===== src/rtl/ldl_fifo_ws_v2_if.sv =====
// Write-side bus of the LDL FIFO pointer controller, generation 2.
// The master drives the write request, the read pointer and the status controls.
// The slave (the controller) returns the pointer, the RAM write port and the status.
interface ldl_fifo_ws_v2_if #(
   parameter int unsigned AW = 8
);
   logic          we;
   logic [AW:0]   afull_th;
   logic          stat_clr;
   logic [AW:0]   r_pt;
   logic [AW:0]   w_pt;
   logic [AW-1:0] wa;
   logic          mw;
   logic          full;
   logic          afull;
   logic [AW:0]   wcnt;
   logic          ovf;
   logic [AW:0]   peak;

   modport master (
      output we, afull_th, stat_clr, r_pt,
      input  w_pt, wa, mw, full, afull, wcnt, ovf, peak
   );

   modport slave (
      input  we, afull_th, stat_clr, r_pt,
      output w_pt, wa, mw, full, afull, wcnt, ovf, peak
   );
endinterface


===== src/rtl/ldl_fifo_ws_v2.sv =====
// Write-side pointer and status controller for LDL FIFOs, generation 2.
// It tracks a binary write pointer with an extra wrap bit and derives occupancy from the read pointer.
// It exports the write pointer as binary (sync FIFO) or as registered Gray code (async FIFO).
// It also provides a runtime almost-full threshold, a sticky overflow flag and a peak-occupancy watermark.
module ldl_fifo_ws_v2 #(
   parameter int unsigned AW   = 8,
   parameter int unsigned GRAY = 0
) (
   input logic              clk,
   input logic              rst,
   ldl_fifo_ws_v2_if.slave  bus
);

   function automatic logic [AW:0] bin2gray(input logic [AW:0] b);
      return b ^ (b >> 1);
   endfunction

   function automatic logic [AW:0] gray2bin(input logic [AW:0] g);
      logic [AW:0] b;
      b[AW] = g[AW];
      for (int unsigned i = AW; i > 0; i--) begin
         b[i-1] = b[i] ^ g[i-1];
      end
      return b;
   endfunction

   logic [AW:0] wb_q, wb_d;
   logic [AW:0] w_pt_q, w_pt_d;
   logic [AW:0] peak_q, peak_d;
   logic        ovf_q, ovf_d;
   logic [AW:0] rb;
   logic [AW:0] wcnt;
   logic        full;
   logic        mw;

   // Occupancy, full and the write accept are derived combinationally from the current pointers.
   always_comb begin
      rb   = (GRAY != 0) ? gray2bin(bus.r_pt) : bus.r_pt;
      wcnt = wb_q - rb;
      // The top bit of the occupancy is set from exactly 2^AW upwards.
      // Values above 2^AW can only come from pointer corruption, and they still read as full.
      full = wcnt[AW];
      mw   = bus.we & ~full;
   end

   // Next-state values of the pointer, the exported pointer and the statistics.
   always_comb begin
      wb_d = wb_q + {{AW{1'b0}}, mw};
      // The exported pointer is encoded from the next binary value and registered on the same edge as wb.
      // As a result, it never has a combinational path and changes one Gray bit per accepted write.
      w_pt_d = (GRAY != 0) ? bin2gray(wb_d) : wb_d;
      ovf_d  = ovf_q;
      if (bus.we && full) begin
         ovf_d = 1'b1;
      end else if (bus.stat_clr) begin
         ovf_d = 1'b0;
      end
      // A clear restarts the watermark from the current level rather than from zero.
      if (bus.stat_clr) begin
         peak_d = wcnt;
      end else if (wcnt > peak_q) begin
         peak_d = wcnt;
      end else begin
         peak_d = peak_q;
      end
   end

   // State registers with synchronous active-high reset.
   always_ff @(posedge clk) begin
      if (rst) begin
         wb_q   <= '0;
         w_pt_q <= '0;
         ovf_q  <= 1'b0;
         peak_q <= '0;
      end else begin
         wb_q   <= wb_d;
         w_pt_q <= w_pt_d;
         ovf_q  <= ovf_d;
         peak_q <= peak_d;
      end
   end

   // Output mapping.
   always_comb begin
      bus.w_pt  = w_pt_q;
      bus.wa    = wb_q[AW-1:0];
      bus.mw    = mw;
      bus.full  = full;
      bus.afull = (wcnt >= bus.afull_th);
      bus.wcnt  = wcnt;
      bus.ovf   = ovf_q;
      bus.peak  = peak_q;
   end

   // In Gray mode the exported pointer never moves by more than one bit per edge outside reset.
   generate
      if (GRAY != 0) begin : g_gray_chk
         a_gray_step : assert property (@(posedge clk) disable iff (rst)
            !$past(rst) |-> ($countones(w_pt_q ^ $past(w_pt_q)) <= 1));
      end
   endgenerate

endmodule


===== src/flat_wrapper.sv =====
// flat-port wrapper written by rule: the top's interface ports become plain ports
module ldl_fifo_ws_v2_flat 
#(
   parameter int unsigned AW   = 8,
   parameter int unsigned GRAY = 0
)
  (clk, rst, bus_we, bus_afull_th, bus_stat_clr, bus_r_pt, bus_w_pt, bus_wa, bus_mw, bus_full, bus_afull, bus_wcnt, bus_ovf, bus_peak);
  ldl_fifo_ws_v2_if #(.AW(AW)) bus_i ();
  input logic clk;
  input logic rst;
  input wire logic [$bits(bus_i.we)-1:0] bus_we;
  input wire logic [$bits(bus_i.afull_th)-1:0] bus_afull_th;
  input wire logic [$bits(bus_i.stat_clr)-1:0] bus_stat_clr;
  input wire logic [$bits(bus_i.r_pt)-1:0] bus_r_pt;
  output wire logic [$bits(bus_i.w_pt)-1:0] bus_w_pt;
  output wire logic [$bits(bus_i.wa)-1:0] bus_wa;
  output wire logic [$bits(bus_i.mw)-1:0] bus_mw;
  output wire logic [$bits(bus_i.full)-1:0] bus_full;
  output wire logic [$bits(bus_i.afull)-1:0] bus_afull;
  output wire logic [$bits(bus_i.wcnt)-1:0] bus_wcnt;
  output wire logic [$bits(bus_i.ovf)-1:0] bus_ovf;
  output wire logic [$bits(bus_i.peak)-1:0] bus_peak;
  assign bus_i.we = bus_we;
  assign bus_i.afull_th = bus_afull_th;
  assign bus_i.stat_clr = bus_stat_clr;
  assign bus_i.r_pt = bus_r_pt;
  assign bus_w_pt = bus_i.w_pt;
  assign bus_wa = bus_i.wa;
  assign bus_mw = bus_i.mw;
  assign bus_full = bus_i.full;
  assign bus_afull = bus_i.afull;
  assign bus_wcnt = bus_i.wcnt;
  assign bus_ovf = bus_i.ovf;
  assign bus_peak = bus_i.peak;
  ldl_fifo_ws_v2 #(.AW(AW), .GRAY(GRAY)) u_core (.clk(clk), .rst(rst), .bus(bus_i));
endmodule

===== config.mk =====
export PLATFORM = ihp-sg13g2
export DESIGN_NAME = ldl_fifo_ws_v2_flat
export DESIGN_NICKNAME = d
export VERILOG_FILES = /design/src/rtl/ldl_fifo_ws_v2_if.sv /design/src/rtl/ldl_fifo_ws_v2.sv /design/src/flat_wrapper.sv
export SDC_FILE = /design/constraint.sdc
export NUM_CORES = 1
export LEC_CHECK = 0
export ABC_CLOCK_PERIOD_IN_PS = 2800
export BUFFER_PORTS_ARGS = -buffer_cell sg13g2_buf_2
export CORE_UTILIZATION = 54
export DETAILED_ROUTE_END_ITERATION = 8
export GPL_ROUTABILITY_DRIVEN = 0
export PLACE_DENSITY = 0.86
export RECOVER_POWER = 50
export SKIP_CTS_REPAIR_TIMING = 1
export SLEW_MARGIN = 30
export SYNTH_ARGS = -nofsm -noshare
export SYNTH_HDL_FRONTEND = slang
export SYNTH_SLANG_ARGS = --single-unit

===== constraint.sdc =====
create_clock -name clk -period 2.8 [get_ports clk]
set_input_delay 0 -clock clk [delete_from_list [all_inputs] [get_ports clk]]
set_output_delay 0 -clock clk [all_outputs]
set_load 0.005 [all_outputs]

==> metrics, run 1 <==
Clk pin slew, worst setup/hold paths=0.04 ns; MaxCap Viol Count=0; Final Hold Vio Count=0; crit path kind=reg2reg; Filler Cell Count=334; GRT Overall Usage=8.63%; DRC=0; minimum clock period=2.47 ns; initial antenna violation count=0; Worst Hold Class=in2reg; sequential-to-total area share from yosys stat=27.7%; LEAKAGE=131 nW; commonest non-fill, non-tap cells in the layout=42 x buf_1, 32 x buf_2, 31 x nor2_1, 26 x o21ai_1, 24 x nand2_1; Port Buffers=60; vias=2124; routed length on Metal2=4200 um; mean post-synth cell area=12.2 um2; drt total wl=7970 um; DIE AREA=13000 um2; Clk Latency, worst-skew pair=0.19 ns; Max FO, Critical Path=8; number of synthesized register bits=19; Post-Place Setup Slack=0.332 ns; Post-Syn Instances=275; total core area=5910 um2; most common cell after layout, fill and taps aside=buf_1; Die Y=114 um; setup TNS=0 ns; Power Dens Cells=172 nW/um2; data arrival time of the worst path=2.55 ns; Peak VDD IR=2.09 mV; Die X=114 um; Metal4 WL post-DR=366 um; # setup viols final=0; number of global-route vias before repair=2031; Post-Syn Area=3370 um2; setup repair after global routing missed its margin=false; Worst Slack Setup Final=0.326 ns; Area Overhead vs Synth=19.6%; outcome=complete, no violations; hold path cells=3; cts bufs inserted=5; Clock Tree Buf Depth=2; Well Taps=0; max-fanout violation count=0; Synth cell types=33; row count=20; WL/cell=22.5 um; drt first-iter violations=155; Final Skew=0.00788 ns; Synth Flop Type=dfrbpq_1; CP Data Required Time=2.87 ns; Slew headroom=85.4%; # IOs=61; area occupied by multi-input gates=2170 um2; grt total ovfl=0; Nets=377; routed vias/inst=6.00; fmax=404 MHz; CTS tree=done; first-pass GRT wire length=12600 um; synth warn=1; crit share post-route=88.3%; fin. max-slew vios=0; final antenna-violating net count=0; clock sink total=19; detailed placement HPWL=6560 um; CTS root buf=buf_4; FF/Latch Area=931 um2; startpoint types=register; Initial Util=56.9%; htree depth=2; R2R depth=11; total Metal3 wirelength after detailed routing=3400 um; ant diodes=0; TritonRoute pass-1 iters=4; worst slew pin tran=0.366 ns; share of cells above drive strength 1=12.4%; Crit. End Element=register; largest net degree at the start of global routing=9
==> metrics by stage <==
| step | utilization, % | hold slack, ns | std cells | instance area, um2 | total power [W] |
|---|---|---|---|---|---|
| after global routing | 68.0 | 0.0272 | 354 | 4020 | 0.000724 |
| after global placement | 67.6 | 0.214 | 348 | 4000 | 0.000556 |
| after floorplan | - | 0.0780 | 293 | 3500 | 0.000500 |
| final | 68.0 | 0.0218 | 354 | 4020 | 0.000693 |
| after CTS | 68.9 | 0.0192 | 354 | 4080 | 0.000698 |
| after detailed placement | 67.6 | 0.221 | 348 | 4000 | 0.000561 |
==> synthesized netlist by cell type (all sizes together) (3+ instances only) <==
cell type,n,area share (%)
inv,21,3.5
and2,3,0.81
nor3,14,4.2
nor4,8,2.9
buf,19,4.3
a221oi,7,3.0
a22oi,6,1.9
nand2,24,5.2
nand4,5,1.6
dfrbpq,19,28
a21oi,13,3.5
mux2,7,3.8
nor2,32,7.0
nand3,13,3.5
nor2b,8,2.2
or2,3,0.81
nand2b,17,4.9
o21ai,26,7.0
xor2,3,1.3
xnor2,13,5.6
a21o,5,1.9
==> cell families (layout without fill, tap and decap cells) <==
| kind of cell | Yosys count | after routing | synth area share, % |
|---|---|---|---|
| flops | 19 | 19 | 27.7 |
| xor+xnor | 16 | 16 | 6.90 |
| mux | 7 | 7 | 3.77 |
| simple gates | 135 | 135 | 36.3 |
| other cells | 1 | 19 | 0.216 |
| buf+inv | 40 | 101 | 7.76 |
| compound gates | 57 | 57 | 17.4 |
==> power breakdown <==
part           internal [W]  switching, W
clock network     0.0000669     0.0000716
logic             0.0000697     0.0000916
registers          0.000384    0.00000866
total              0.000521      0.000172
==> final cells by class <==
cell class / instances / area share, %
inverters: 21 / 2.89
tie cells: 19 / 3.43
clock inverters: 1 / 0.135
flip-flops and latches: 19 / 23.1
repair buffers: 74 / 14.8
multi-input cells: 215 / 53.8
clock buffers: 5 / 1.80
==> sequential cells by signal, indices dropped and copies added, names as in the netlist <==
signal / flops
u_core.bus.peak: 9
u_core.wb_q: 9
u_core.bus.ovf: 1
==> worst max-delay path, cell delays in order (launching register included) <==
cell and delay, ns:
dfrbpq_1 0.25, nand2b_2 0.16, nand3b_1 0.11, a221oi_1 0.32, nor4_2 0.13, o21ai_1 0.13, xnor2_1 0.33, a221oi_1 0.16
nand3_1 0.08, nand4_1 0.21, nor2_2 0.26, mux2_1 0.21
==> path summary, 6_finish.rpt <==
check                  from                 end  slack [ns]
max          u_core.wb_q[2]  u_core.bus.peak[6]        0.33
min                  bus_we      u_core.bus.ovf        0.02
max reg2reg  u_core.wb_q[2]  u_core.bus.peak[6]        0.33
min reg2reg  u_core.bus.ovf      u_core.bus.ovf        0.36
==> routing by layer <==
metal / part of all wire [%] / track usage, % / vias to the layer above
Metal1: - / - / 1096
Metal2: 53 / 23.3 / 950
Metal3: 43 / 12.5 / 78
Metal4: 4.6 / 0 / 0
Metal5: 0 / 0 / -
Power figures use the tool's default switching activity.
==> run 2: changes to the inputs <==
Settings changed: ABC_CLOCK_PERIOD_IN_PS 2800 to 2700, GPL_TIMING_DRIVEN set to 0.
Clock period 2.8 ns to 2.7 ns, I/O delays scaled along.
==> metrics, run 2 (synthesis results as in run 1) <==
outcome=complete, no violations; instance count on the critical path=17; cells along the critical path=buf_1, nand2b_2, nand3b_1, a221oi_1, buf_4, buf_1, o21ai_1, nand2_1, inv_1, nor3_1, o21ai_1, nand3_1, nand4_1, buf_4, nor2_2, buf_8, mux2_1; largest net degree at the start of global routing=9; Die X=114 um; first-pass GRT wire length=12500 um; # IOs=61; drt total wl=8090 um; Final Hold Vio Count=0; crit path kind=reg2reg; startpoint types=register; share of cells above drive strength 1=12.4%; Area Overhead vs Synth=26.7%; Buf/Inv on CP=6; total Metal3 wirelength after detailed routing=3310 um; Port Buffers=58; GRT Overall Usage=8.56%; cts bufs inserted=5; fmax=404 MHz; R2R depth=17; row count=20; crit share post-route=91.7%; CTS tree=done; worst hold margin=0.0496 ns; ant diodes=0; detailed placement HPWL=6380 um; Worst Hold Class=in2reg; drt first-iter violations=154; routed vias/inst=5.75; Well Taps=0; Crit. End Element=register; DRC=0; Max stage delay cell, worst path=a221oi_1; minimum clock period=2.47 ns; routed length on Metal2=4430 um; post-route insts no fill=379; Initial Util=56.9%; max-fanout violation count=0; Clk Latency, worst-skew pair=0.19 ns; Max FO, Critical Path=8; total core area=5910 um2; Clock Tree Buf Depth=2; vias=2180; R2R Path End=u_core.bus.peak[2]; Overall Power=0.000726 W; number of global-route vias before repair=2107; clock sink total=19; Util after Layout=72.1%; CP delay by family, top=buffers and inverters; Worst path max stage delay=0.21 ns; Power Dens Cells=170 nW/um2; Slew headroom=89.5%; Die Y=114 um; Metal4 WL post-DR=347 um; Final Skew=0.00832 ns; initial antenna violation count=0; Clk pin slew, worst setup/hold paths=0.05 ns; grt total ovfl=0; R2R setup slack=0.23 ns; htree depth=2; CP Capture Point=u_core.bus.peak[2]; WL/cell=21.3 um; TritonRoute pass-1 iters=4; setup TNS=0 ns; DIE AREA=13000 um2; Peak VDD IR=4.03 mV; LEAKAGE=120 nW; most common cell after layout, fill and taps aside=buf_1; Nets=402; reg2reg start=u_core.wb_q[4]; data arrival time of the worst path=2.55 ns; commonest non-fill, non-tap cells in the layout=63 x buf_1, 31 x nor2_1, 30 x buf_2, 26 x o21ai_1, 24 x nand2_1; fin. max-slew vios=0; CP Data Required Time=2.78 ns; final antenna-violating net count=0; worst slew pin tran=0.264 ns; CTS root buf=buf_4; Critical Path Source=u_core.wb_q[4]; MaxCap Viol Count=0; placed insts=364; # setup viols final=0
run 2: cell count changes in the layout (fill, tap and decap cells not counted), sizes merged:
cell	previous run	this run
dlygate4sd3	0	1
buf	79	103
run 2: report_power, final:
group / internal [W] / switching (W)
Combinational: 0.0000826 / 0.0000993
Clock: 0.0000693 / 0.0000692
Sequential: 0.000399 / 0.00000724
run 2: area by class of cell:
class | instances | area [um2]
tie | 19 | 138
clock buffer | 5 | 72.6
multi-input combinational | 215 | 2170
buffer | 19 | 145
timing repair buffer | 80 | 691
fill | 323 | 1650
inverter | 21 | 116
clock inverter | 1 | 5.44
sequential | 19 | 931
run 2: metal layers:
metal / part of all wire [%] / GRT usage, % / vias up
Metal5: 0 / 0 / -
Metal2: 55 / 22.8 / 964
Metal4: 4.3 / 0 / 0
Metal1: - / - / 1151
Metal3: 41 / 12.7 / 65
run 2: tightest hold or removal path: stages:
cell and delay [ns]:
buf_2 0.07, or3_1 0.08, a21oi_1 0.05
run 2: worst min path at each step:
stage | start | end | slack (ns) | cells after the start
2_1_floorplan | bus_we | bus_mw | 0.08 | 1
3_3_place_gp | bus_we | u_core.bus.ovf | 0.20 | 3
3_5_place_dp | bus_we | u_core.bus.ovf | 0.20 | 3
4_1_cts | bus_we | u_core.bus.ovf | -0.005 | 3
5_1_grt | bus_stat_clr | u_core.bus.peak[1] | 0.05 | 3
6_report | bus_stat_clr | u_core.bus.peak[1] | 0.05 | 3
run 2: metrics by stage:
stage / cell area, um2 / setup slack (ns)
after detailed placement: 4120 / -0.116
after CTS: 4190 / -0.121
after global placement: 4020 / 0.142
after global routing: 4270 / -0.0406
final: 4270 / 0.225
after floorplan: 3500 / 0.647
